<file path="src/rtl/stat_update_scheduler.sv">
// Pet stat bank plus its update scheduler: a ms prescaler, three per-need
// period timers and a feed request raise pending flags, and a round-robin
// arbiter applies one +/-1 update per clock to the shared stat bank.
// upd_valid/upd_sel/upd_sat form a one-cycle notification with no back-pressure:
// upd_valid is high for exactly the cycle in which the new stat value is first visible.
module stat_update_scheduler #(
    parameter int CLK_PER_MS = 50000,
    parameter int ENER_MS    = 40000,
    parameter int FEED_MS    = 10000,
    parameter int ENT_MS     = 20000
) (
    input  logic       clk,
    input  logic       rst,
    input  logic       mode_sleep,
    input  logic       mode_play,
    input  logic       mode_dead,
    input  logic       feed_pulse,
    output logic [2:0] energy,
    output logic [2:0] hunger,
    output logic [2:0] entertainment,
    output logic       ms_tick,
    output logic       upd_valid,
    output logic [1:0] upd_sel,
    output logic       upd_sat,
    output logic       evt_drop
);

    localparam int PW = (CLK_PER_MS > 1) ? $clog2(CLK_PER_MS) : 1;
    localparam int EW = (ENER_MS > 1) ? $clog2(ENER_MS) : 1;
    localparam int FW = (FEED_MS > 1) ? $clog2(FEED_MS) : 1;
    localparam int TW = (ENT_MS > 1) ? $clog2(ENT_MS) : 1;

    localparam logic [PW-1:0] PRESC_LAST = PW'(CLK_PER_MS - 1);
    localparam logic [EW-1:0] ENER_LAST  = EW'(ENER_MS - 1);
    localparam logic [FW-1:0] FEED_LAST  = FW'(FEED_MS - 1);
    localparam logic [TW-1:0] ENT_LAST   = TW'(ENT_MS - 1);
    localparam logic [2:0]    STAT_MAX   = 3'd5;

    logic [PW-1:0] presc_q;
    logic [EW-1:0] ener_cnt_q;
    logic [FW-1:0] feed_cnt_q;
    logic [TW-1:0] ent_cnt_q;
    logic [3:0]    pending_q, pending_d;
    logic [1:0]    rr_q;
    logic [2:0]    energy_q, hunger_q, ent_q;
    logic          upd_valid_q, upd_sat_q, evt_drop_q;
    logic [1:0]    upd_sel_q;

    logic          tick, run;
    logic [3:0]    evt, gnt_onehot;
    logic          gnt_vld;
    logic [1:0]    gnt_idx, scan_idx;
    logic [2:0]    stat_cur, stat_d;
    logic          stat_inc, stat_sat, drop_d;

    assign tick = (presc_q == PRESC_LAST);
    assign run  = ~mode_dead;

    // ms prescaler: free-running, keeps counting even while dead
    always_ff @(posedge clk or posedge rst) begin
        if (rst)       presc_q <= '0;
        else if (tick) presc_q <= '0;
        else           presc_q <= presc_q + PW'(1);
    end

    // Per-need period counters: advance on ms ticks only, frozen while dead
    always_ff @(posedge clk or posedge rst) begin
        if (rst) begin
            ener_cnt_q <= '0;
            feed_cnt_q <= '0;
            ent_cnt_q  <= '0;
        end else if (tick && run) begin
            ener_cnt_q <= (ener_cnt_q == ENER_LAST) ? '0 : ener_cnt_q + EW'(1);
            feed_cnt_q <= (feed_cnt_q == FEED_LAST) ? '0 : feed_cnt_q + FW'(1);
            ent_cnt_q  <= (ent_cnt_q == ENT_LAST) ? '0 : ent_cnt_q + TW'(1);
        end
    end

    // Event sources: timer wraps and the feed request, all suppressed while dead
    always_comb begin
        evt    = 4'b0000;
        evt[0] = tick && run && (ener_cnt_q == ENER_LAST);
        evt[1] = tick && run && (feed_cnt_q == FEED_LAST);
        evt[2] = tick && run && (ent_cnt_q == ENT_LAST);
        evt[3] = feed_pulse && run;
    end

    // Round-robin arbiter: first pending source at or after rr_q, wrapping at 3
    always_comb begin
        gnt_vld  = 1'b0;
        gnt_idx  = 2'd0;
        scan_idx = 2'd0;
        for (int k = 3; k >= 0; k--) begin
            scan_idx = rr_q + 2'(k);
            if (pending_q[scan_idx]) begin
                gnt_vld = run;
                gnt_idx = scan_idx;
            end
        end
        gnt_onehot = gnt_vld ? (4'b0001 << gnt_idx) : 4'b0000;
    end

    // Granted stat: direction sampled now, saturating at 0 and 5
    always_comb begin
        stat_cur = hunger_q;
        stat_inc = 1'b0;
        case (gnt_idx)
            2'd0:    begin stat_cur = energy_q; stat_inc = mode_sleep; end
            2'd1:    begin stat_cur = hunger_q; stat_inc = 1'b0;       end
            2'd2:    begin stat_cur = ent_q;    stat_inc = mode_play;  end
            default: begin stat_cur = hunger_q; stat_inc = 1'b1;       end
        endcase
        stat_sat = stat_inc ? (stat_cur == STAT_MAX) : (stat_cur == 3'd0);
        if (stat_sat)      stat_d = stat_cur;
        else if (stat_inc) stat_d = stat_cur + 3'd1;
        else               stat_d = stat_cur - 3'd1;
    end

    // Pending update: a new event beats the clear of a same-cycle grant
    always_comb begin
        pending_d = run ? ((pending_q & ~gnt_onehot) | evt) : 4'b0000;
        drop_d    = |(evt & pending_q & ~gnt_onehot);
    end

    // Pending flags, rr pointer and the registered notification pulses
    always_ff @(posedge clk or posedge rst) begin
        if (rst) begin
            pending_q   <= 4'b0000;
            rr_q        <= 2'd0;
            upd_valid_q <= 1'b0;
            upd_sel_q   <= 2'd0;
            upd_sat_q   <= 1'b0;
            evt_drop_q  <= 1'b0;
        end else begin
            pending_q   <= pending_d;
            if (gnt_vld) rr_q <= gnt_idx + 2'd1;
            upd_valid_q <= gnt_vld;
            upd_sel_q   <= gnt_vld ? gnt_idx : 2'd0;
            upd_sat_q   <= gnt_vld && stat_sat;
            evt_drop_q  <= drop_d;
        end
    end

    // Single-write stat bank; feed and hunger-decay share the hunger register
    always_ff @(posedge clk or posedge rst) begin
        if (rst) begin
            energy_q <= STAT_MAX;
            hunger_q <= STAT_MAX;
            ent_q    <= STAT_MAX;
        end else if (gnt_vld) begin
            case (gnt_idx)
                2'd0:    energy_q <= stat_d;
                2'd2:    ent_q    <= stat_d;
                default: hunger_q <= stat_d;
            endcase
        end
    end

    assign energy        = energy_q;
    assign hunger        = hunger_q;
    assign entertainment = ent_q;
    assign ms_tick       = tick;
    assign upd_valid     = upd_valid_q;
    assign upd_sel       = upd_sel_q;
    assign upd_sat       = upd_sat_q;
    assign evt_drop      = evt_drop_q;

endmodule
</file>
<file path="config.mk">
export PLATFORM = asap7
export DESIGN_NAME = stat_update_scheduler
export DESIGN_NICKNAME = d
export VERILOG_FILES = /design/src/rtl/stat_update_scheduler.sv
export SDC_FILE = /design/constraint.sdc
export NUM_CORES = 1
export LEC_CHECK = 0
export ABC_AREA = 1
export BUFFER_PORTS_ARGS = -buffer_cell BUFx2_ASAP7_75t_R
export CAP_MARGIN = 25
export CORE_ASPECT_RATIO = 1.75
export CORE_UTILIZATION = 55
export CORNER = TC
export CTS_BUF_LIST = BUFx4_ASAP7_75t_R
export CTS_CLUSTER_SIZE = 40
export DETAILED_ROUTE_END_ITERATION = 8
export MAX_ROUTING_LAYER = M5
export PLACE_DENSITY = 0.84
export SLEW_MARGIN = 30
export SYNTH_ARGS = -nofsm -noshare
export SYNTH_HDL_FRONTEND = slang
export SYNTH_SLANG_ARGS = --single-unit
</file>
<file path="constraint.sdc">
# times in ps, capacitances in fF
create_clock -name clk -period 510 [get_ports clk]
set_input_delay 51 -clock clk [delete_from_list [all_inputs] [get_ports clk]]
set_output_delay 51 -clock clk [all_outputs]
set_load 1 [all_outputs]
</file>
<file path="asap7_excerpts/config.mk">
# Excerpt of asap7/config.mk
# A value set with ?= is a default, which the design's own settings replace.
export DONT_USE_CELLS          = *x1p*_ASAP7* *xp*_ASAP7*
export DONT_USE_CELLS          += SDF* ICG*
export IO_PLACER_H             ?= M4
export IO_PLACER_V             ?= M5
export PLACE_DENSITY ?= 0.60
export MIN_ROUTING_LAYER       ?= M2
export MIN_CLK_ROUTING_LAYER   ?= M4
export MAX_ROUTING_LAYER       ?= M7
</file>
<file path="asap7_excerpts/tech.lef">
# Excerpt of asap7/lef/asap7_tech_1x_201209.lef
LAYER M1
  TYPE ROUTING ;
  DIRECTION VERTICAL ;
  PITCH 0.036 ;
  WIDTH 0.018 ;
END M1
LAYER M2
  TYPE ROUTING ;
  DIRECTION HORIZONTAL ;
  WIDTH 0.018 ;
  PITCH 0.045 0.036 ;
END M2
LAYER M3
  TYPE ROUTING ;
  DIRECTION VERTICAL ;
  PITCH 0.036 ;
  WIDTH 0.018 ;
END M3
LAYER M4
  TYPE ROUTING ;
  DIRECTION HORIZONTAL ;
  PITCH 0.048 ;
  WIDTH 0.024 ;
END M4
LAYER M5
  TYPE ROUTING ;
  DIRECTION VERTICAL ;
  PITCH 0.048 ;
  WIDTH 0.024 ;
END M5
LAYER M6
  TYPE ROUTING ;
  DIRECTION HORIZONTAL ;
  PITCH 0.064 ;
  WIDTH 0.032 ;
END M6
LAYER M7
  TYPE ROUTING ;
  DIRECTION VERTICAL ;
  PITCH 0.064 ;
  WIDTH 0.032 ;
  TYPE ROUTING ;
  DIRECTION VERTICAL ;
END M7
# Excerpt of asap7/lef/asap7sc7p5t_28_R_1x_220121a.lef
SITE asap7sc7p5t
  CLASS CORE ;
  SIZE 0.054 BY 0.270 ;
END asap7sc7p5t
</file>
<file path="asap7_excerpts/setRC.tcl">
# Excerpt of asap7/setRC.tcl
# kohm/um and fF/um, for estimates until the routed wires are extracted.
set_layer_rc -layer M2 -resistance 4.62311E-02 -capacitance 1.84542E-01
set_layer_rc -layer M3 -resistance 3.63251E-02 -capacitance 1.53955E-01
set_layer_rc -layer M4 -resistance 2.03083E-02 -capacitance 1.89434E-01
set_layer_rc -layer M5 -resistance 1.93005E-02 -capacitance 1.71593E-01
set_layer_rc -layer M6 -resistance 1.18619E-02 -capacitance 1.76146E-01
set_layer_rc -layer M7 -resistance 1.25311E-02 -capacitance 1.47030E-01
set_wire_rc -signal -resistance 3.23151E-02 -capacitance 1.73323E-01
set_wire_rc -clock -resistance 5.13971E-02 -capacitance 1.44549E-01
</file>
<file path="asap7_excerpts/cells.lib">
/* Parts of the Liberty data used for synthesis and timing (excerpt, values as in the source).
   Cells: for some kinds of gate, the type with the most total area after synthesis of the first
   run. It also covers part of the worst setup path after synthesis of the first run. Delay tables
   are given for some arcs of that path, cut to the rows and columns near its slews and loads. Where
   several tables fit an arc's edges, the slowest sets its delay; tables that set no delay on this
   path are left out. Further tables are examples, with their first few index points only. Units and
   nominal conditions, the same in each file, are given once. Everything else is left out. */
/* asap7/lib/NLDM/asap7sc7p5t_AO_RVT_TT_nldm_211120.lib.gz */
library (asap7sc7p5t_AO_RVT_TT_nldm_211120) {
  delay_model : table_lookup;
  capacitive_load_unit (1,ff);
  leakage_power_unit : "1pW";
  time_unit : "1ps";
  voltage_unit : "1V";
  nom_temperature : 25;
  nom_voltage : 0.7;
  operating_conditions (PVT_0P7V_25C) {
    process : 1;
    temperature : 25;
    voltage : 0.7;
  }
  lu_table_template (delay_template_7x7_x1) {
    variable_1 : input_net_transition;
    variable_2 : total_output_net_capacitance;
  }
  cell (AOI21x1_ASAP7_75t_R) {
    area : 0.11664;
    pin (Y) {
      direction : output;
      function : "(!A1 * !B) + (!A2 * !B)";
      timing () {
        related_pin : "A2";
        timing_sense : negative_unate;
        timing_type : combinational;
        cell_rise (delay_template_7x7_x1) {
          index_1 ("10, 20");
          index_2 ("0.36, 0.72");
          values ( \
            "10.205, 11.6247", \
            "12.4691, 14.1163" \
          );
        }
      }
    }
    pin (A1) {
      direction : input;
      capacitance : 1.11252;
    }
    pin (A2) {
      direction : input;
      capacitance : 0.963289;
    }
    pin (B) {
      direction : input;
      capacitance : 1.13437;
    }
  }
}
/* asap7/lib/NLDM/asap7sc7p5t_INVBUF_RVT_TT_nldm_220122.lib.gz */
library (asap7sc7p5t_INVBUF_RVT_TT_nldm_211120) {
  lu_table_template (delay_template_7x7_x1) {
    variable_1 : input_net_transition;
    variable_2 : total_output_net_capacitance;
  }
  cell (INVx1_ASAP7_75t_R) {
    area : 0.04374;
    leakage_power () {
      value : 51.1588;
    }
    pin (Y) {
      direction : output;
      function : "!A";
    }
    pin (A) {
      direction : input;
      capacitance : 0.619928;
    }
  }
  cell (INVx2_ASAP7_75t_R) {
    area : 0.05832;
    pin (Y) {
      direction : output;
      function : "!A";
      timing () {
        related_pin : "A";
        timing_sense : negative_unate;
        timing_type : combinational;
        cell_rise (delay_template_7x7_x1) {
          index_1 ("40, 80, 160");
          index_2 ("5.76, 11.52");
          values ( \
            "27.8112, 39.6002", \
            "38.1003, 53.869", \
            "52.263, 74.0819" \
          );
        }
      }
    }
    pin (A) {
      direction : input;
      capacitance : 1.19281;
    }
  }
}
/* asap7/lib/NLDM/asap7sc7p5t_OA_RVT_TT_nldm_211120.lib.gz */
library (asap7sc7p5t_OA_RVT_TT_nldm_211120) {
  lu_table_template (delay_template_7x7_x1) {
    variable_1 : input_net_transition;
    variable_2 : total_output_net_capacitance;
  }
  cell (OAI21x1_ASAP7_75t_R) {
    area : 0.11664;
    pin (Y) {
      direction : output;
      function : "(!A1 * !A2) + (!B)";
      timing () {
        related_pin : "A2";
        timing_sense : negative_unate;
        timing_type : combinational;
        cell_rise (delay_template_7x7_x1) {
          index_1 ("10, 20");
          index_2 ("5.76, 11.52");
          values ( \
            "31.3675, 53.6559", \
            "34.0502, 56.3046" \
          );
        }
      }
    }
    pin (A1) {
      direction : input;
      capacitance : 1.1124;
    }
    pin (A2) {
      direction : input;
      capacitance : 0.952497;
    }
    pin (B) {
      direction : input;
      capacitance : 1.25069;
    }
  }
}
/* asap7/lib/NLDM/asap7sc7p5t_SEQ_RVT_TT_nldm_220123.lib */
library (asap7sc7p5t_SEQ_RVT_TT_nldm_220123) {
  power_lut_template (passive_power_template_7x1) {
    variable_1 : input_transition_time;
  }
  cell (DFFASRHQNx1_ASAP7_75t_R) {
    area : 0.37908;
    leakage_power () {
      value : 288.555;
    }
    pin (QN) {
      direction : output;
      function : "IQN";
    }
    pin (CLK) {
      direction : input;
      capacitance : 0.462899;
      internal_power () {
        when : "(!D * !RESETN * !SETN * !QN)";
        rise_power (passive_power_template_7x1) {
          index_1 ("5, 10");
          values ( \
            "0.267014, 0.264108" \
          );
        }
      }
    }
    pin (D) {
      direction : input;
      capacitance : 0.561679;
    }
    pin (RESETN) {
      direction : input;
      capacitance : 0.73979;
    }
    pin (SETN) {
      direction : input;
      capacitance : 1.07945;
    }
    ff (IQN,IQNN) {
      clear : "!SETN";
      clocked_on : "CLK";
      next_state : "!D";
      preset : "!RESETN";
    }
  }
}
/* asap7/lib/NLDM/asap7sc7p5t_SIMPLE_RVT_TT_nldm_211120.lib.gz */
library (asap7sc7p5t_SIMPLE_RVT_TT_nldm_211120) {
  lu_table_template (delay_template_7x7_x1) {
    variable_1 : input_net_transition;
    variable_2 : total_output_net_capacitance;
  }
  power_lut_template (power_template_7x7_x1) {
    variable_1 : input_transition_time;
    variable_2 : total_output_net_capacitance;
  }
  cell (AND2x4_ASAP7_75t_R) {
    area : 0.1458;
    pin (Y) {
      direction : output;
      function : "(A * B)";
      timing () {
        related_pin : "B";
        timing_sense : positive_unate;
        timing_type : combinational;
        cell_rise (delay_template_7x7_x1) {
          index_1 ("20, 40, 80");
          index_2 ("2.88, 5.76, 11.52");
          values ( \
            "23.3771, 26.9482, 33.2286", \
            "28.2726, 31.9331, 38.3142", \
            "34.775, 38.4717, 44.768" \
          );
        }
      }
    }
    pin (A) {
      direction : input;
      capacitance : 1.02282;
    }
    pin (B) {
      direction : input;
      capacitance : 0.986417;
    }
  }
  cell (NOR2x1_ASAP7_75t_R) {
    area : 0.08748;
    pin (Y) {
      direction : output;
      function : "(!A * !B)";
      timing () {
        related_pin : "B";
        timing_sense : negative_unate;
        timing_type : combinational;
        cell_fall (delay_template_7x7_x1) {
          index_1 ("20, 40");
          index_2 ("0.72, 1.44, 2.88");
          values ( \
            "11.6821, 14.8341, 19.867", \
            "15.2783, 19.5744, 26.2043" \
          );
        }
      }
    }
    pin (A) {
      direction : input;
      capacitance : 1.00136;
    }
    pin (B) {
      direction : input;
      capacitance : 1.01718;
    }
  }
  cell (XOR2x2_ASAP7_75t_R) {
    area : 0.16038;
    leakage_power () {
      value : 239.295;
    }
    pin (Y) {
      direction : output;
      function : "(A * !B) + (!A * B)";
      timing () {
        related_pin : "A";
        timing_sense : positive_unate;
        timing_type : combinational;
        when : "!B";
        cell_fall (delay_template_7x7_x1) {
          index_1 ("5, 10, 20");
          index_2 ("1.44, 2.88, 5.76");
          values ( \
            "26.1759, 29.8043, 35.7132", \
            "27.5639, 31.1877, 37.0978", \
            "30.7629, 34.3756, 40.287" \
          );
        }
      }
      internal_power () {
        related_pin : "B";
        when : "!A";
        rise_power (power_template_7x7_x1) {
          index_1 ("5, 10");
          index_2 ("1.44, 2.88, 5.76");
          values ( \
            "0.198059, 0.204253, 0.212171", \
            "0.195256, 0.201792, 0.20982" \
          );
        }
      }
    }
    pin (A) {
      direction : input;
      capacitance : 0.920837;
    }
    pin (B) {
      direction : input;
      capacitance : 0.972031;
    }
  }
}
</file>
-- After elaboration in Yosys (flattened, before gate mapping)
Index checks and enable logic that the tools add are counted.
- register bits: 81
- input port bits: 6
- output and inout port bits: 15
- add/subtract/negate cells: 10
- order comparisons: 4
- eq/ne operators: 7
- shift-type cells: 1
- muxes and demuxes: 28
- bitwise logic cells: 7
- reductions and logical operators: 13
- operators with widths (kind ; number):
    adder 16 x 1 -> 16 bit, second input constant ; 2
    == test 16 bit, second input constant ; 2
    two-way mux 16 bit ; 2
    adder 15 x 1 -> 15 bit, second input constant ; 1
    == test 15 bit, second input constant ; 1
    two-way mux 15 bit ; 1
    adder 14 x 1 -> 14 bit, second input constant ; 1
    == test 14 bit, second input constant ; 1
    two-way mux 14 bit ; 1
    AND 4 bit ; 3
    < comparator 2 x 3 -> 1 bit, second input constant ; 4
    two-way mux 2 bit ; 5
    two-way mux 1 bit ; 9
    binary-select mux 1 bit (select 2 bit) ; 4
    two-way mux 4 bit ; 2
    logical AND 1 bit ; 6
    two-way mux 3 bit ; 2
    case mux 3 bit (2 select lines) ; 1
    AND reduction 2 bit ; 3
    adder 2 x 1 -> 2 bit, second input constant ; 2
    adder 2 bit, second input constant ; 2
    NOT 4 bit ; 1
    bitwise OR 4 bit ; 1
    OR reduction 4 bit ; 1
    other kinds (11) ; 12

-- Longest topological paths before layout
Gate-level depths: netlist of the first run.
- depth in word-level cells: 13
- depth in mapped cells: 16

-- Worst setup path before layout of the first run
OpenSTA, ideal clock, no wires.
- path type: register -> register
- from: register rr_q[0]
- to: register energy_q[1] (netlist: energy[1])
- setup time: 28.3 ps
- arrival time: 398.0 ps
- data required time: 481.7 ps
- path slack: 83.7 ps
- cell stages (with the launch flop): 15
- buffers on the path: 0
- period minus slack after synthesis: 426.3 ps
- cell sequence: DFFASRHQNx1 INVx2 NOR2x2 NOR2x1 NOR2x1 AO21x1 OAI21x1 INVx3 AOI21x1 AND2x4 NOR2x2 XOR2x2 XOR2x2 NAND2x2 AOI21x1
- longest elaborated chain between the ends: 12
- elaborated cells on any way between the ends: 32
- those cells by class: add/sub (5); eq/ne (3); mux (21); reduce/logical (3)
- RTL lines (what ; line ; RTL):
    from (decl) ; 44 ; logic [1:0] rr_q;
    from (signal assigned) ; 136 ; if (gnt_vld) rr_q <= gnt_idx + 2'd1;
    adder 2 bit ; 94 ; scan_idx = rr_q + 2'(k);
    binary-select mux 1 bit (select 2 bit) ; 95 ; if (pending_q[scan_idx]) begin
    two-way mux 1 bit (implied by the code) ; 95 ;
    two-way mux 2 bit (4 in a row) ; 95 ;
    == test 2 bit or logical NOT 2 bit (tied branches) ; 107, 151 ;
    case mux 3 bit (2 select lines) ; 107 ; case (gnt_idx)
    subtractor 3 x 1 -> 3 bit, or another cell as far along ; 116 ; else stat_d = stat_cur - 3'd1;
    two-way mux 3 bit or two-way mux 1 bit (tied branches) ; 115, 113 ;
    two-way mux 3 bit ; 114 ; if (stat_sat) stat_d = stat_cur;
    to (signal assigned) ; 152 ; 2'd0: energy_q <= stat_d;
    to (decl) ; 45 ; logic [2:0] energy_q, hunger_q, ent_q;
Parallel ways exist; a longest one is shown, timed or not. The select of a mux whose other input is x is not followed.
A chain may end at the register's enable or synchronous reset.

-- Worst setup path in the final report of the first run
Ends and elaborated chain as after synthesis.

-- Cells and area after synthesis of the first run, for the excerpt's cell types
- instances and area (library cell ; number ; total area (µm²)):
    DFFASRHQNx1 ; 81 ; 30.705
    XOR2x2 ; 29 ; 4.651
    INVx1 ; 102 ; 4.461
    NOR2x1 ; 47 ; 4.112
    AOI21x1 ; 27 ; 3.149
    OAI21x1 ; 18 ; 2.100
    AND2x4 ; 2 ; 0.292
    INVx2 ; 5 ; 0.292
    other types (27) ; 181 ; 18.444
    total ; 492 ; 68.205

-- Slew, load and delay along the worst setup path after synthesis of the first run
OpenSTA, ideal clock, no wires.
- path type: register -> register
- launch clock arrival: 0.0 ps
- arc by arc (library cell ; pins ; edges ; slew at the input (ps) ; fanout ; load capacitance (fF) ; arc delay (ps)):
    DFFASRHQNx1 ; CLK to QN ; rise to fall ; 0.0 ; 4 ; 5.50 ; 77.7
    INVx2 ; A to Y ; fall to rise ; 54.8 ; 6 ; 6.97 ; 34.4
    NOR2x2 ; B to Y ; rise to fall ; 41.9 ; 2 ; 1.97 ; 17.3
    NOR2x1 ; B to Y ; fall to rise ; 21.6 ; 2 ; 1.98 ; 18.4
    NOR2x1 ; B to Y ; rise to fall ; 24.1 ; 2 ; 1.59 ; 16.3
    AO21x1 ; B to Y ; fall to fall ; 20.2 ; 1 ; 0.95 ; 25.6
    OAI21x1 ; A2 to Y ; fall to rise ; 11.5 ; 6 ; 6.11 ; 33.1
    INVx3 ; A to Y ; rise to fall ; 59.6 ; 3 ; 3.50 ; 18.2
    AOI21x1 ; B to Y ; fall to rise ; 20.5 ; 4 ; 3.49 ; 26.1
    AND2x4 ; B to Y ; rise to rise ; 40.0 ; 2 ; 2.98 ; 28.4
    NOR2x2 ; A to Y ; rise to fall ; 12.7 ; 3 ; 2.67 ; 13.5
    XOR2x2 ; A to Y ; fall to fall ; 18.7 ; 1 ; 0.92 ; 29.1
    XOR2x2 ; A to Y ; fall to rise ; 10.2 ; 1 ; 2.04 ; 35.4
    NAND2x2 ; B to Y ; rise to fall ; 15.4 ; 3 ; 2.89 ; 12.0
    AOI21x1 ; A2 to Y ; fall to rise ; 15.8 ; 1 ; 0.56 ; 12.4
- arrival time: 398.0 ps
- data required time: 481.7 ps
- path slack: 83.7 ps

==> results of run 1 <==
flip-flops by register name, indices dropped and copies added (netlist names), 2 cells and up:
signal	flops
upd_sel	2
ener_cnt_q	16
energy	3
pending_q	4
ent_cnt_q	15
hunger	3
presc_q	16
feed_cnt_q	14
entertainment	3
rr_q	2
routing by layer:
layer | wire, µm | up-vias
M1 | - | 1707
M2 | 339 | 2418
M3 | 660 | 161
M4 | 61 | 21
M5 | 26 | 0
M6 | 0 | 0
M7 | 0 | -
cells by family after synthesis:
family,after synthesis,share of synthesized area (%)
compound gates,80,13.3
xor+xnor,31,7.31
buf+inv,113,7.91
flops,81,45.0
other cells,1,0.0641
simple gates,186,26.4
worst max-delay path, stage by stage (launching register included):
cell         delay [ps]
DFFASRHQNx1          83
BUFx3                46
XOR2x1               35
NOR2x1               23
AO21x1               27
OAI21x1              37
INVx3                20
AOI21x1              29
AND2x4               29
NOR2x2               14
XOR2x2               31
XOR2x2               36
NAND2x2              13
AOI21x1              13
area by class of cell:
class                           count  area, µm²
Multi-Input combinational cell    297       32.1
Timing Repair Buffer               25       1.90
Inverter                          108       4.84
Tap cell                          108       3.15
Fill cell                         612       44.4
Clock inverter                      7      0.569
Tie cell                           81       3.54
Clock buffer                        9      0.919
Sequential cell                    81       30.7
path summary, 6_finish.rpt:
| kind | startpoint | endpoint | slack, ps |
|---|---|---|---|
| max | rr_q[0]$_DFFE_PP0P_ | energy[1]$_DFFE_PP0P_ | 47 |
| min | feed_pulse | pending_q[3]$_DFF_PP0_ | 10 |
| max reg2reg | rr_q[0]$_DFFE_PP0P_ | energy[1]$_DFFE_PP0P_ | 47 |
| min reg2reg | presc_q[0]$_DFF_PP0_ | presc_q[0]$_DFF_PP0_ | 54 |
| max in group asynchronous | rst | presc_q[13]$_DFF_PP0_ | 341 |
| min in group asynchronous | rst | upd_sel[1]$_DFF_PP0_ | 22 |
power breakdown:
group | total (mW) | leakage (nW) | switching, mW | internal [mW]
logic | 0.254 | 39.7 | 0.167 | 0.0869
clock network | 0.105 | 1.71 | 0.0672 | 0.0381
registers | 0.166 | 13.4 | 0.0118 | 0.154
synth_stat cells (all sizes together):
cell	n
NAND3	6
NOR2	53
XOR2	30
NAND2	33
AND2	24
NOR3	1
DFFASRHQN	81
AOI211	2
AND3	36
XNOR2	1
TIEHI	1
OA21	10
OR2	1
OR4	7
AOI21	27
AND4	7
AOI221	3
AND5	9
INV	108
AO22	1
OAI21	18
OAI22	1
OR5	3
OR3	6
BUF	5
AO21	18
per-stage QoR:
step	cell area [µm²]	worst slack, ps
after detailed placement	76.2	52.4
final	77.7	47.3
after floorplan	71.7	83.7
after global routing	77.7	35.2
after CTS	77.7	51.5
after global placement	76.2	61.6
==> results.yml, run 1 <==
finish:
  drive_gt1_share_pct: 20.2
  final_common_cell: "INVx1"
  antenna_cells: 0
  layout_common_cells: "INVx1, DFFASRHQNx1, TIEHIx1"
  final_util_pct: 63.7
  nNetsFinal: 609
  syn2layout_area_growth_pct: 13.9
  fin_cells: 716
yosys:
  synth.distinct_cells: 35
  syn_avg_cell_area_um2: 0.139
  syn-cell-area_um2: 68.2
  ys_seq_area_share_pct: 45.0
  synth_largest_area_cell: "DFFASRHQNx1"
  yosys_warnings: 1
  ys_ff_latch: 81
  synthTopCellsByArea: "DFFASRHQNx1, XOR2x2, INVx1"
  synth_top_area_share_pct: 45.0
  syn_inst: 492
clocking:
  post_cts_resized: 0
  clk-insertion-delay-late_ps: 66
  clkSinkCount: 81
  h-tree-depth: 3
  cts_root_buf: "BUFx4"
  cts_tree: "done"
  clk_pin_slew_worst_paths_ps: 28
  cts_buffer_depth: 2
  cts_hold_buf: 0
  cts_setup_buffers: 0
  cts-buffers-inserted: 9
critical_path:
  end_kind: "flop"
  crit_path_start_kind: "flop"
  cp.arrival_ps: 507
  critPathRequiredTime_ps: 555
  r2r_cells: 13
  critPathKind: "flop to flop"
  cp_max_fo: 9
global_routing:
  m3_usage_pct: 19.9
  grt.overflow.total: 0
  grt_usage_pct: 10.5
  grtUsagem2_pct: 14.5
  gr-usage-m4_pct: 1.47
  grt_pass1_vias: 4274
  grt_max_degree: 45
  top_usage_layer: "M3"
  grt_pass1_wl_mm: 1.85
drt:
  drc_errors: 0
  vias: 4307
  wirelength_mm: 1.09
  drt-wirelength-per-cell_um: 1.52
  ant_nets: 0
  via_per_inst: 6.02
  drt_iter0_markers: 63
  drt_first_pass_iters: 3
sta:
  setup-violations-final: 0
  period_minus_slack_ps: 463
  period_share_pct: 90.7
  fin_hold_ws_ps: 10.2
  tightest_slew_ps: 173
  timing.fmax_ghz: 2.16
  setup_tns_ps: 0
  fin_skew_ps: 5.62
  hold_viol_final: 0
  relSlewSlack_pct: 45.9
  rsz0062_at_grt: "no"
  slew_viol_final: 0
pwr:
  vdd_drop_max_mv: 2.57
  total_power_mw: 0.525
  p_per_area_nw_per_um2: 6750
  leakagePower_nw: 54.8
run_status:
  status: "completed"
floorplan:
  fp.dieH_um: 16.7
  num_io_pins: 21
  rows: 54
  die-area_um2: 174
  initial_core_util_pct: 55.9
  fp.coreArea_um2: 122
  fp.dieW_um: 10.4
worst_hold_path:
  min_path_cells: 2
  hold_path_class: "input pin to flop"
place:
  dpl.cell_count: 700
  place_congestion: 0.605
  dp.final_hpwl_um: 881
  port_buffers: 20
flow_run:
  drv_cap: 0
No activity file was read; power rests on OpenSTA's default activity.
==> run 2: changes to the inputs <==
==> constraint.sdc (replaced) <==
# times in ps, capacitances in fF
create_clock -name clk -period 510 [get_ports clk]
set_input_delay 102 -clock clk [delete_from_list [all_inputs] [get_ports clk]]
set_output_delay 102 -clock clk [all_outputs]
set_load 1 [all_outputs]
==> run 2 against run 1 <==
Register-to-register slack got worse by 7 ps. Cell count down 0.14%. Global-route usage is 0.18 points higher. Clock power shrank 5%. Combinational power about the same. Hold slack gained 40 ps. Flip-flop and latch count stayed put. Critical path depth increased by 1. Core utilization down 0.12 points.
==> results.yml, run 2 (synthesized netlist as in run 1, its figures left out) <==
drt:
  drt-m2-wl_um: 334
  wirelength_mm: 1.09
  drc_errors: 0
  m4_length_um: 71
  via_per_inst: 5.98
  drt_iter0_markers: 100
  wl_m3_um: 662
  ant_nets: 0
  drt-wirelength-per-cell_um: 1.53
  vias: 4279
  drt_first_pass_iters: 4
global_routing:
  grt.overflow.total: 0
  grt_pass1_wl_mm: 1.87
  grt_max_degree: 65
  grt_pass1_vias: 4308
  grt_usage_pct: 10.7
critical_path:
  cp.arrival_ps: 514
  r2r_slack_ps: 41
  critPathRequiredTime_ps: 555
  cp-startpoint: "rr_q[0]$_DFFE_PP0P_"
  rr_startpoint: "rr_q[0]$_DFFE_PP0P_"
  r2r_cells: 14
  crit_path_start_kind: "flop"
  cp_max_fo: 7
  endpoint: "energy[1]$_DFFE_PP0P_"
  critPathKind: "flop to flop"
  r2r_end: "energy[1]$_DFFE_PP0P_"
  end_kind: "flop"
finish:
  multiInputGateArea_um2: 32.1
  antenna_cells: 0
  reg_top3: "ener_cnt_q: 16 flops, presc_q: 16 flops, ent_cnt_q: 15 flops"
  fillers: 629
  seq_area_um2: 30.7
  final_common_cell: "INVx1"
  nNetsFinal: 609
  final_area_um2: 77.5
  syn2layout_area_growth_pct: 13.7
  drive_gt1_share_pct: 20.1
  layout_common_cells: "INVx1, DFFASRHQNx1, TIEHIx1"
sta:
  slew_viol_final: 0
  fin_skew_ps: 4.51
  tightest_slew_ps: 193
  hold_viol_final: 0
  period_share_pct: 92.0
  setup_tns_ps: 0
  rsz0062_at_grt: "no"
  setup-violations-final: 0
  timing.fmax_ghz: 2.13
  relSlewSlack_pct: 39.6
  period_minus_slack_ps: 469
flow_run:
  drv_cap: 0
run_status:
  status: "completed"
place:
  dp.final_hpwl_um: 878
  place_congestion: 0.589
  port_buffers: 20
  dpl_cell_area_um2: 76.2
clocking:
  cts-buffers-inserted: 9
  clk-insertion-delay-late_ps: 64
  clkSinkCount: 81
  cts_tree: "done"
  post_cts_resized: 0
  cts_root_buf: "BUFx4"
  cts_setup_buffers: 0
  cts_hold_buf: 0
  cts_buffer_depth: 2
  h-tree-depth: 3
  clk_pin_slew_worst_paths_ps: 24
floorplan:
  fp.coreArea_um2: 122
  rows: 54
  fp.dieH_um: 16.7
  num_io_pins: 21
  fp.dieW_um: 10.4
  die-area_um2: 174
  initial_core_util_pct: 55.9
pwr:
  vdd_drop_max_mv: 2.70
  p_per_area_nw_per_um2: 6680
  leakagePower_nw: 54.6
  total_power_mw: 0.518
worst_hold_path:
  hold_path_class: "input pin to asynchronous set/reset pin"
[run 2: cell types whose count changed in the layout (fill, tap and decap cells not counted)]
cell,change
INVx5,-3
INVx3,+1
INVx4,+1
[run 2: worst min path at each step]
stage | startpoint | end | slack, ps
final | rst | upd_sel[1]$_DFF_PP0_ | 51
after global routing | rst | entertainment[1]$_DFFE_PP0P_ | 50
after CTS | rst | upd_sat$_DFF_PP0_ | 51
after detailed placement | presc_q[0]$_DFF_PP0_ | presc_q[0]$_DFF_PP0_ | 53
after global placement | presc_q[0]$_DFF_PP0_ | presc_q[0]$_DFF_PP0_ | 52
after floorplan | presc_q[0]$_DFF_PP0_ | presc_q[0]$_DFF_PP0_ | 51
[run 2: final cells by class]
type / instances / share of cell area, %
sequential: 81 / 39.6
tap: 108 / 4.06
clock buffer: 9 / 1.18
multi-input combinational: 297 / 41.4
inverter: 108 / 6.24
tie: 81 / 4.57
timing repair buffer: 25 / 2.44
clock inverter: 6 / 0.545
[run 2: power breakdown]
group          internal (mW)  leakage, nW  switching, mW
Combinational         0.0869         39.7          0.164
Clock                 0.0361         1.51         0.0638
Sequential             0.154         13.4         0.0128
[run 2: worst max-delay path, stage by stage (launching register included)]
cell         delay, ps
DFFASRHQNx1         95
BUFx3               46
XOR2x1              33
NOR2x1              24
AO21x1              27
OAI21x1             36
INVx3               20
AOI21x1             29
AND2x4              28
NOR2x2              18
NAND2x2             21
NOR2x2              15
AOI21x1             24
NAND2x2             16
AOI21x1             14
[run 2: stage by stage]
stage | cells | utilization [%] | setup WS [ps] | hold slack, ps
after floorplan | 572 | - | 83.7 | 50.9
after global placement | 700 | 62.4 | 50.0 | 52.1
after detailed placement | 700 | 62.4 | 39.9 | 53.1
after CTS | 715 | 63.5 | 41.7 | 51.2
after global routing | 715 | 63.5 | 24.1 | 50.5
final | 715 | 63.5 | 40.5 | 50.6
[run 2: routing by layer]
layer	part of all wire, %	GRT usage (%)	vias to the layer above
M4	6.5	1.29	24
M2	31	14.8	2375
M3	61	20.2	174
M7	0	-	-
M5	2.3	2.81	0
M6	0	-	0
M1	-	-	1706
==> run 3: changes to the inputs <==
--- a/config.mk
+++ b/config.mk
@@ -14,7 +14,6 @@
 export CTS_BUF_LIST = BUFx4_ASAP7_75t_R
 export CTS_CLUSTER_SIZE = 40
 export DETAILED_ROUTE_END_ITERATION = 8
-export MAX_ROUTING_LAYER = M5
 export PLACE_DENSITY = 0.84
 export SLEW_MARGIN = 30
 export SYNTH_ARGS = -nofsm -noshare
==> run 3 against run 2 <==
Via count rose by 1.4%. Design area did not move. Flip-flop and latch count did not move. Total power rose by 0.17%. Sequential power barely moved. Hold slack got worse by 1.1 ps. First-iteration DRC count rose by 12%. Count of clock-buffer cells in the layout did not move. Register-to-register slack barely moved. Clock skew barely moved. Combinational power barely moved. Critical path type unchanged. Largest cell class unchanged.
==> results.yml, run 3 (synthesized netlist as in run 1, its figures left out) <==
global_routing:
  grt_pass1_wl_mm: 1.89
  grt_usage_pct: 8.25
  grt_pass1_vias: 4302
  grt.overflow.total: 0
  grt_max_degree: 65
finish:
  final_common_cell: "INVx1"
  fin_cells: 715
  nNetsFinal: 609
  drive_gt1_share_pct: 20.1
  antenna_cells: 0
  layout_common_cells: "INVx1, DFFASRHQNx1, TIEHIx1"
  reg_top3: "ener_cnt_q: 16 flops, presc_q: 16 flops, ent_cnt_q: 15 flops"
  syn2layout_area_growth_pct: 13.7
  fillers: 622
critical_path:
  crit_path_start_kind: "flop"
  r2r_end: "energy[1]$_DFFE_PP0P_"
  r2r_cells: 13
  r2r_slack_ps: 40
  rr_startpoint: "rr_q[0]$_DFFE_PP0P_"
  critPathKind: "flop to flop"
  cp.arrival_ps: 515
  critPathRequiredTime_ps: 555
  end_kind: "flop"
  cp_max_fo: 7
sta:
  rsz0062_at_grt: "no"
  fin_skew_ps: 4.48
  slew_viol_final: 0
  period_share_pct: 92.2
  setup-violations-final: 0
  timing.fmax_ghz: 2.13
  hold_viol_final: 0
  period_minus_slack_ps: 470
  tightest_slew_ps: 196
  setup_tns_ps: 0
  relSlewSlack_pct: 38.8
drt:
  highest_layer: "M5"
  wl_m3_um: 678
  drt-m2-wl_um: 344
  wirelength_mm: 1.12
  drt_iter0_markers: 112
  via_per_inst: 6.07
  drt_first_pass_iters: 4
  drc_errors: 0
  ant_nets: 0
  m4_length_um: 69
  vias: 4339
  drt-wirelength-per-cell_um: 1.56
clocking:
  clk-insertion-delay-late_ps: 64
  cts_hold_buf: 0
  cts_tree: "done"
  clk_pin_slew_worst_paths_ps: 24
  cts-buffers-inserted: 9
  clkSinkCount: 81
  post_cts_resized: 0
  cts_setup_buffers: 0
  cts_root_buf: "BUFx4"
  h-tree-depth: 3
  cts_buffer_depth: 2
pwr:
  switching_share_pct: 46.6
  vdd_drop_max_mv: 2.59
  comb_power_share_pct: 48.5
  power.share.sequential_pct: 32.2
  power_frac_clock_pct: 19.4
  leakagePower_nw: 54.6
  internal_power_mw: 0.277
  power.switching_mw: 0.242
  p_per_area_nw_per_um2: 6690
place:
  dp.final_hpwl_um: 890
  dpl.cell_count: 700
  place_congestion: 0.532
  port_buffers: 20
run_status:
  status: "completed"
floorplan:
  rows: 54
  die-area_um2: 174
  fp.coreArea_um2: 122
  fp.dieW_um: 10.4
  fp.dieH_um: 16.7
  initial_core_util_pct: 55.9
  num_io_pins: 21
flow_run:
  drv_cap: 0
worst_hold_path:
  hold_path_class: "input pin to asynchronous set/reset pin"
run 3: cell counts in the layout (fill, tap and decap cells not counted):
Identical to the previous run, type by type.
run 3: worst max path at each step:
stage	startpoint	end	slack (ps)	cells after the start
2_1_floorplan	rr_q[0]$_DFFE_PP0P_	energy[1]$_DFFE_PP0P_	84	14
3_3_place_gp	rr_q[0]$_DFFE_PP0P_	energy[1]$_DFFE_PP0P_	50	13
3_5_place_dp	rr_q[0]$_DFFE_PP0P_	energy[1]$_DFFE_PP0P_	41	13
4_1_cts	rr_q[0]$_DFFE_PP0P_	energy[1]$_DFFE_PP0P_	41	13
5_1_grt	rr_q[0]$_DFFE_PP0P_	energy[1]$_DFFE_PP0P_	26	13
6_report	rr_q[0]$_DFFE_PP0P_	energy[1]$_DFFE_PP0P_	40	13
run 3: worst max-delay path, stage by stage (launching register included):
cell	delay, ps
DFFASRHQNx1	95
BUFx3	46
XOR2x1	33
NOR2x1	24
AO21x1	27
OAI21x1	36
INVx3	20
AOI21x1	29
AND2x4	30
NOR2x2	14
XOR2x2	30
XOR2x2	36
NAND2x2	13
AOI21x1	15
run 3: cell type report:
type | instances | area [µm²] | area share, %
multi-input combinational | 297 | 32.1 | 41.4
sequential | 81 | 30.7 | 39.6
inverter | 108 | 4.84 | 6.24
tie | 81 | 3.54 | 4.57
tap | 108 | 3.15 | 4.06
timing repair buffer | 25 | 1.90 | 2.44
clock buffer | 9 | 0.919 | 1.18
clock inverter | 6 | 0.423 | 0.545
run 3: power by group through the flow:
stage | clock [mW] | sequential [mW] | combinational [mW]
global placement | 0 | 0.171 | 0.246
CTS | 0.102 | 0.167 | 0.252
floorplan | 0 | 0.166 | 0.227
detailed placement | 0 | 0.171 | 0.251
global route | 0.108 | 0.168 | 0.262
finish | 0.100 | 0.167 | 0.251
run 3: per-layer routing:
layer | GRT usage (%) | up-vias
M1 | - | 1706
M7 | 0 | -
M4 | 1.49 | 21
M6 | 0 | 0
M2 | 14.7 | 2430
M5 | 2.67 | 0
M3 | 20.6 | 182
run 3: through the flow:
stage               total power [mW]  utilization (%)  hold WS (ps)  setup WS [ps]  instance area, µm²
finish                         0.519             63.5          49.5           39.6                77.5
global route                   0.538             63.5          49.9           26.2                77.5
CTS                            0.520             63.5          51.5           41.5                77.5
detailed placement             0.423             62.4          53.0           40.7                76.2
global placement               0.417             62.4          52.1           50.1                76.2
floorplan                      0.393                -          50.9           83.7                71.7
